### config.mk
export PLATFORM = asap7
export DESIGN_NAME = pipe_stage_skid
export DESIGN_NICKNAME = d
export VERILOG_FILES = /design/src/rtl/pipe_stage_skid.sv
export SDC_FILE = /design/constraint.sdc
export NUM_CORES = 1
export LEC_CHECK = 0
export ABC_CLOCK_PERIOD_IN_PS = 295
export BUFFER_PORTS_ARGS = -buffer_cell BUFx2_ASAP7_75t_R
export CAP_MARGIN = 20
export CELL_PAD_IN_SITES_DETAIL_PLACEMENT = 1
export CELL_PAD_IN_SITES_GLOBAL_PLACEMENT = 2
export CORE_MARGIN = 0.5
export CORE_UTILIZATION = 38
export CORNER = BC
export DETAILED_ROUTE_END_ITERATION = 8
export GPL_ROUTABILITY_DRIVEN = 0
export MAX_ROUTING_LAYER = M5
export PLACE_DENSITY = 0.83
export SLEW_MARGIN = 10
export SYNTH_ARGS = -nofsm -noshare
export SYNTH_HDL_FRONTEND = slang
export SYNTH_SLANG_ARGS = --single-unit
### constraint.sdc
# times in ps, capacitances in fF
create_clock -name clk -period 295 [get_ports clk]
set_clock_uncertainty 5 [all_clocks]
set_input_delay 29.5 -clock clk [delete_from_list [all_inputs] [get_ports clk]]
set_output_delay 29.5 -clock clk [all_outputs]
set_load 2 [all_outputs]
### src/rtl/pipe_stage_skid.sv
// ---------------------------------------------------------------------------
// pipe_stage_skid
//
// Handshaked pipeline stage register carrying a packed payload between two
// pipeline stages (ID/EX, EX/MEM, MEM/WB, ...).
//
// SKID = 1 : main entry plus a 2nd "skid" entry. in_ready comes straight from
//            a flop (!skid_v), so no combinational path runs from out_ready to
//            in_ready.
// SKID = 0 : single main entry. in_ready = !main_v | out_ready
//            (combinational through out_ready).
//
// Handshake: a beat moves across an interface on a rising edge where both
// valid and ready are high (accept = in_valid & in_ready, deliver =
// out_valid & out_ready). A producer may offer a beat any cycle; nothing is
// implied by valid or ready alone. Beats leave in acceptance order.
//
// flush kills every held beat on the next edge. A beat offered in the flush
// cycle is dropped. The beat on out_* still counts as delivered if out_ready
// was high. Payload registers keep their contents across a flush.
//
// Ports
//   clk        in   clock, rising edge
//   rst        in   asynchronous active-high reset
//   flush      in   synchronous kill of all held beats
//   in_valid   in   upstream beat present
//   in_ready   out  stage accepts a beat this cycle
//   in_data    in   upstream payload [DATA_WIDTH]
//   out_valid  out  downstream beat present (flop)
//   out_ready  in   downstream accepts this cycle
//   out_data   out  downstream payload [DATA_WIDTH] (flop)
//   count      out  beats held: 0..1 (SKID=0), 0..2 (SKID=1)
// ---------------------------------------------------------------------------
module pipe_stage_skid #(
  parameter int                    DATA_WIDTH  = 32,
  parameter logic [DATA_WIDTH-1:0] RESET_VALUE = '0,
  parameter int                    SKID        = 1
) (
  input  logic                  clk,
  input  logic                  rst,
  input  logic                  flush,
  input  logic                  in_valid,
  output logic                  in_ready,
  input  logic [DATA_WIDTH-1:0] in_data,
  output logic                  out_valid,
  input  logic                  out_ready,
  output logic [DATA_WIDTH-1:0] out_data,
  output logic [1:0]            count
);

  logic accept;
  logic deliver;

  // A beat offered during flush is never taken, even if in_ready is high.
  assign accept  = in_valid & in_ready & ~flush;
  assign deliver = out_valid & out_ready;

  if (SKID != 0) begin : g_skid
    logic                  main_v;
    logic                  skid_v;
    logic [DATA_WIDTH-1:0] main_d;
    logic [DATA_WIDTH-1:0] skid_d;

    // Invariant: skid_v implies main_v, so skid only ever holds the
    // younger of two beats.
    always_ff @(posedge clk or posedge rst) begin
      if (rst) begin
        main_v <= 1'b0;
        skid_v <= 1'b0;
        main_d <= RESET_VALUE;
        skid_d <= RESET_VALUE;
      end else if (flush) begin
        main_v <= 1'b0;
        skid_v <= 1'b0;
      end else if (deliver && skid_v) begin
        // in_ready is low here, so no accept can coincide with this refill.
        main_d <= skid_d;
        skid_v <= 1'b0;
      end else if (accept && (!main_v || deliver)) begin
        // Main empty, or main leaving with skid empty: replace main.
        main_v <= 1'b1;
        main_d <= in_data;
      end else if (accept) begin
        // Main is held by backpressure: park the beat in skid.
        skid_v <= 1'b1;
        skid_d <= in_data;
      end else if (deliver) begin
        main_v <= 1'b0;
      end
    end

    assign in_ready  = ~skid_v;
    assign out_valid = main_v;
    assign out_data  = main_d;
    assign count     = {1'b0, main_v} + {1'b0, skid_v};
  end else begin : g_single
    logic                  main_v;
    logic [DATA_WIDTH-1:0] main_d;

    always_ff @(posedge clk or posedge rst) begin
      if (rst) begin
        main_v <= 1'b0;
        main_d <= RESET_VALUE;
      end else if (flush) begin
        main_v <= 1'b0;
      end else if (accept) begin
        main_v <= 1'b1;
        main_d <= in_data;
      end else if (deliver) begin
        main_v <= 1'b0;
      end
    end

    assign in_ready  = ~main_v | out_ready;
    assign out_valid = main_v;
    assign out_data  = main_d;
    assign count     = {1'b0, main_v};
  end

endmodule

==> out/qor.csv, run 1 <==
stage,metric,value,unit
worst_hold_path,Worst Hold Path Cells,3,
timing,setup_tns,0,ps
clocking,clock sink count,66,
yosys,Synth area leader,DFFASRHQNx1,
worst_setup_path,reg2reg setup slack,84,ps
route,final wirelength,983,um
worst_setup_path,Critical Path Sink Type,output port,
floorplan,# rows,41,
worst_setup_path,R2R Path End,out_data[4],
cells_and_area,Syn-to-layout area delta,26.04,%
global_route,GRT Overall Usage,10.92,%
worst_setup_path,Top delay family on crit path,buffers and inverters,
worst_setup_path,WS Path Type,flop to output port,
clocking,Clock H-tree levels,3,
route,vias per inst,5.885,
route,M4 wire length,54,um
cells_and_area,number of antenna diodes,0,
route,via count of the routed design,3590,
floorplan,die height,12.37,um
cells_and_area,most frequent cells in the layout,"109 x BUFx2, 67 x INVx1, 66 x DFFASRHQNx1, 66 x TIEHIx1, 37 x AO21x1",
route,Wirelength per Cell,1.611,um
place,Placed Cells,562,
timing,Final Hold Viols,0,
power_and_ir_drop,Max VDD drop,5147,uV
clocking,worst skew pair latency,45,ps
worst_setup_path,CP Max Fanout,22,
place,DP Area,58.00,um2
cells_and_area,Finished Cell Area,61.97,um2
timing,fmax,4067,MHz
cells_and_area,Finished Layout Cells,610,
floorplan,Die ar.,153.1,um2
timing,setup violators final,0,
route,M3 wire length,484,um
global_route,first-pass GRT wire length,1634,um
place,IO Port Bufs,72,
yosys,Yosys cell types,19,
power_and_ir_drop,Leak,28.27,nW
yosys,register area share after synthesis,50.89,%
power_and_ir_drop,Power Dens Cells,15250,nW/um2
yosys,Syn. warnings,1,
route,First DRT Iteration DRCs,90,
global_route,GRT Residual Overflow,0,
worst_setup_path,max incr delay on CP,56,ps
worst_setup_path,R2R cell count,6,
global_route,vias in the first global route,3605,
cells_and_area,share of cells above drive strength 1,36.17,%
clocking,"Reg clk slew, reported paths",15,ps
clocking,CTS Buf Count,9,
timing,Final Cycle Share,83.36,%
cells_and_area,"commonest non-fill, non-tap cell in the layout",BUFx2,
timing,RSZ-0062 raised after global routing,no,
worst_setup_path,crit-path cells,"OR2x2, INVx2, BUFx3, BUFx2",
global_route,largest net degree at the start of global routing,67,
worst_setup_path,Worst Setup Start Kind,flop,
clocking,CTS tree,built,
yosys,#FFs+latches synth,66,
floorplan,Die W,12.37,um
timing,worst-margin pin slew,228.9,ps
yosys,post-synth top area share,50.89,%
yosys,Post-Syn Instances,361,
cells_and_area,multi-input logic area,18.76,um2
cells_and_area,fill count,916,
cells_and_area,Sequential Area,25.02,um2
route,Antenna Nets Post-Route,0,
floorplan,initial core utilization,39.35,%
yosys,Synth area leaders,"DFFASRHQNx1 51%, OA21x2 6.6%, AO21x1 6.6%, INVx1 6.0%, NAND2x1 6.0%",
route,M2 WL,409,um
yosys,syn_area_per_cell,0.1362,um2
clocking,Clock Tree Buf Depth,2,
place,DP HPWL,621.3,um
worst_setup_path,CP required,261,ps
worst_setup_path,slowest CP cell,DFFASRHQNx1,
power_and_ir_drop,overall power,0.0009448,W
clocking,Root Buffer,BUFx4,
yosys,Mapped Area,49.16,um2
worst_setup_path,CP bufs+invs,3,
cells_and_area,NumNets Final,563,
flow_run,max cap viols,0,
route,drt first pass iters,3,
floorplan,core area,124.9,um2
floorplan,Top Ports,73,
timing,relative slew slack,28.48,%
worst_hold_path,Hold EP,g_skid.skid_d[0],
worst_hold_path,worst min path class,input port to flop,
worst_setup_path,CP Data Arrival Time,211,ps
worst_setup_path,Crit Reg-Reg Startpoint,g_skid.skid_v,
status,status,finished clean,
route,drc violations,0,
worst_hold_path,worst min-delay path startpoint,in_data[0],
timing,min Tclk post-route,245.9,ps
timing,Slew Limit Fails,0,
==> logic make-up (layout without fill, tap and decap cells) <==
| family | after synthesis | in the layout | share of synthesized area, % |
|---|---|---|---|
| xor gates and xnor gates | 1 | 1 | 0.3262 |
| buffers and inverters | 93 | 195 | 10.88 |
| AOI/OAI and AO/OA | 100 | 100 | 19.99 |
| other | 1 | 66 | 0.08897 |
| DFF | 66 | 66 | 50.89 |
| and+or+nand+nor | 100 | 100 | 17.82 |
==> cell type report <==
class / instances / share of cell area (%)
multi-input cells: 201 / 30.28
tie cells: 66 / 4.659
inverters: 69 / 4.918
flip-flops and latches: 66 / 40.38
clock buffers: 13 / 2.282
repair buffers: 113 / 13.62
well taps: 82 / 3.859
==> synthesized netlist by cell type <==
library cell,number
INVx1,68
DFFASRHQNx1,66
AO21x1,37
NAND2x1,34
AND3x1,32
NOR2x1,32
OA21x2,32
AO21x2,28
BUFx2,9
BUFx3,9
BUFx6f,6
AO221x1,1
AOI21x1,1
AOI221x1,1
INVx2,1
OR2x2,1
OR4x1,1
TIEHIx1,1
XOR2x2,1
==> flip-flops by register name, indices dropped and copies added, names as in the netlist <==
name,cells
g_skid.skid_d,32
out_data,32
out_valid,1
g_skid.skid_v,1
==> how the worst max path moves through the flow <==
| stage | from | to | slack [ps] | cells after the start |
|---|---|---|---|---|
| finish | g_skid.skid_v | count[1] | 49 | 4 |
| global route | g_skid.skid_v | count[1] | 40 | 4 |
| CTS | g_skid.skid_v | count[1] | 49 | 4 |
| detailed placement | g_skid.skid_v | out_data[1] | 87 | 6 |
| global placement | g_skid.skid_v | out_data[22] | 92 | 6 |
| floorplan | g_skid.skid_v | g_skid.skid_d[10] | 112 | 6 |
==> report_power, final <==
part	internal [W]	switching [W]	leakage, nW
registers	0.000392	0.0000536	7.89
logic	0.000154	0.000124	19.3
clock network	0.000112	0.000110	1.08
total	0.000658	0.000287	28.3
==> stage by stage <==
stage	hold WS [ps]	setup slack [ps]	utilization (%)
floorplan	18.53	112.3	-
global placement	35.32	91.93	46.42
detailed placement	35.76	86.98	46.42
CTS	3.501	49.17	49.60
global route	2.450	40.18	49.60
finish	5.388	49.10	49.60
==> routing by layer <==
layer / GRT usage [%] / part of all wire, %
M2: 18.98 / 42
M3: 16.86 / 49
M4: 2.108 / 5.5
M5: 3.257 / 3.5
M6: - / 0
M7: - / 0
==> timing repair <==
item	CTS	global route
endpoints found under the hold margin	34	0
gates resized for setup	0	0
hold buffers	35	0
setup buffers	0	0
==> worst min-delay path: stages <==
cell	delay, ps
BUFx2	10
BUFx2	13
OA21x2	16
(Power assumes the default switching activity.)
==> inputs of run 2 (changes only) <==
ABC_CLOCK_PERIOD_IN_PS = 200   (was 295)
CORE_UTILIZATION = 33   (was 38)
PLACE_DENSITY = 0.77   (was 0.83)
clock period = 200 ps   (was 295 ps; I/O delays follow)
==> run 2 against run 1 <==
- clock power up 74%
- power up 56%
- register-to-register slack worse by 77 ps
- count of clock-buffer cells in the layout up 2
- routed wire length up 9.7%
- hold slack worse by 3.0 ps
- setup slack worse by 43 ps
- final area up 7.1%
- combinational power up 56%
- non-clock buffer count up 45
==> out/qor.csv, run 2 (same netlist as run 1, synthesis figures left out) <==
stage,metric,value,unit
power_and_ir_drop,Leak,31.77,nW
flow_run,max cap viols,0,
worst_setup_path,CP required,227,ps
worst_setup_path,crit-path cells,"BUFx3, NAND2x1, OR4x2, BUFx6f, NAND2x1, OA21x2",
timing,min Tclk post-route,193.6,ps
worst_setup_path,CP Max Fanout,21,
global_route,first-pass GRT wire length,1775,um
floorplan,Top Ports,73,
power_and_ir_drop,Sw Share,30.24,%
floorplan,die height,13.21,um
cells_and_area,NumNets Final,608,
timing,fmax,5165,MHz
clocking,Root Buffer,BUFx4,
clocking,Clock Tree Buf Depth,2,
timing,RSZ-0062 raised after global routing,no,
power_and_ir_drop,Sw Pwr,0.0004451,W
cells_and_area,most frequent cells in the layout,"146 x BUFx2, 67 x INVx1, 66 x DFFASRHQNx1, 66 x TIEHIx1, 37 x AO21x1",
route,vias per inst,5.688,
clocking,Clock H-tree levels,3,
timing,Slew Limit Fails,0,
place,DP HPWL,688.5,um
cells_and_area,"commonest non-fill, non-tap cell in the layout",BUFx2,
global_route,GRT Residual Overflow,0,
route,drc violations,0,
power_and_ir_drop,Power Dens Cells,22190,nW/um2
route,Wirelength per Cell,1.619,um
global_route,vias in the first global route,3873,
cells_and_area,Syn-to-layout area delta,34.93,%
power_and_ir_drop,Max VDD drop,4465,uV
route,First DRT Iteration DRCs,47,
worst_setup_path,CP most frequent cell,NAND2x1,
floorplan,Die ar.,174.4,um2
timing,setup violators final,0,
power_and_ir_drop,sequential power share,44.5,%
place,IO Port Bufs,72,
worst_setup_path,CP Data Arrival Time,221,ps
worst_setup_path,slowest CP cell,DFFASRHQNx1,
worst_setup_path,Critical Path Sink Type,flop,
timing,Final Hold Viols,0,
clocking,"Reg clk slew, reported paths",16,ps
route,Antenna Nets Post-Route,0,
timing,relative slew slack,77.62,%
floorplan,initial core utilization,33.30,%
floorplan,core area,147.6,um2
worst_setup_path,Worst Setup Start Kind,flop,
worst_hold_path,worst min path class,input port to asynchronous set/reset pin,
clocking,CTS tree,built,
timing,Final Cycle Share,96.80,%
cells_and_area,share of cells above drive strength 1,41.49,%
clocking,clock sink count,66,
status,status,finished clean,
power_and_ir_drop,internal power,0.001027,W
floorplan,Die W,13.21,um
clocking,CTS Buf Count,9,
cells_and_area,number of antenna diodes,0,
timing,setup_tns,0,ps
worst_setup_path,WS Path Type,flop to flop,
place,Placed Cells,577,
cells_and_area,Finished Layout Cells,666,
floorplan,# rows,45,
route,via count of the routed design,3788,
clocking,worst skew pair latency,46,ps
power_and_ir_drop,Clock Power Share,26.1,%
global_route,largest net degree at the start of global routing,53,
route,final wirelength,1078,um
timing,worst-margin pin slew,71.62,ps
global_route,GRT Overall Usage,10.16,%
power_and_ir_drop,combinational power share,29.4,%
route,drt first pass iters,3,
worst_setup_path,max incr delay on CP,43,ps
-- run 2: cell count changes in the layout (fill, tap and decap cells not counted), sizes merged --
cell	change
BUF	+47
INV	+1
-- run 2: power by group through the flow --
stage	logic [W]	clock network (W)	registers, W
final	0.000434	0.000384	0.000655
after global routing	0.000456	0.000402	0.000661
after CTS	0.000435	0.000390	0.000656
after detailed placement	0.000400	0	0.000668
after global placement	0.000397	0	0.000664
after floorplan	0.000313	0	0.000660
-- run 2: worst max-delay path: cells and delay by family (launching register included) --
family          cells  cell delay (ps)
compound gates      1               17
buf+inv             2               39
flops               1               43
simple gates        3               66
-- run 2: final timing paths --
check | slack, ps | cells past startpoint | endpoint | startpoint
setup reg to reg | 6 | 6 | g_skid.skid_d[18] | g_skid.skid_v
max in group asynchronous | 126 | 5 | g_skid.skid_d[14] | rst
hold reg to reg | 43 | 2 | g_skid.skid_d[27] | g_skid.skid_d[27]
hold / removal | 2 | 4 | out_data[26] | rst
min in group clk | 5 | 4 | g_skid.skid_v | out_ready
setup / recovery | 6 | 6 | g_skid.skid_d[18] | g_skid.skid_v
-- run 2: cell type report --
type,count,area (um2)
clock buffer,15,1.720
clock inverter,1,0.07290
fill,1038,81.28
inverter,69,3.047
multi-input combinational,201,18.76
sequential,66,25.02
tap,90,2.624
tie,66,2.887
timing repair buffer,158,12.20
-- run 2: layer usage --
| metal | track usage, % | wire length, um |
|---|---|---|
| M3 | 15.65 | 525 |
| M6 | - | 0 |
| M2 | 17.63 | 456 |
| M5 | 2.673 | 37 |
| M7 | - | 0 |
| M4 | 2.289 | 58 |
-- run 2: per-stage QoR --
stage | util (%) | cell area, um2 | setup WS, ps | power [W] | hold slack, ps
after floorplan | - | 52.01 | 17.31 | 0.0009727 | 9.029
after global placement | 40.06 | 59.14 | 20.82 | 0.001062 | 25.54
after detailed placement | 40.06 | 59.14 | 16.31 | 0.001068 | 25.83
after CTS | 44.90 | 66.28 | 3.116 | 0.001481 | 0.7702
after global routing | 44.94 | 66.34 | 0.6115 | 0.001519 | 0.8962
final | 44.94 | 66.34 | 6.395 | 0.001472 | 2.411
-- run 2: what timing repair did --
action	in CTS	in global routing
endpoints found under the hold margin	80	0
setup buffers	2	0
hold buffers	71	0
resized for setup	0	2
pin swaps	0	1
endpoints found under the setup margin	1	10
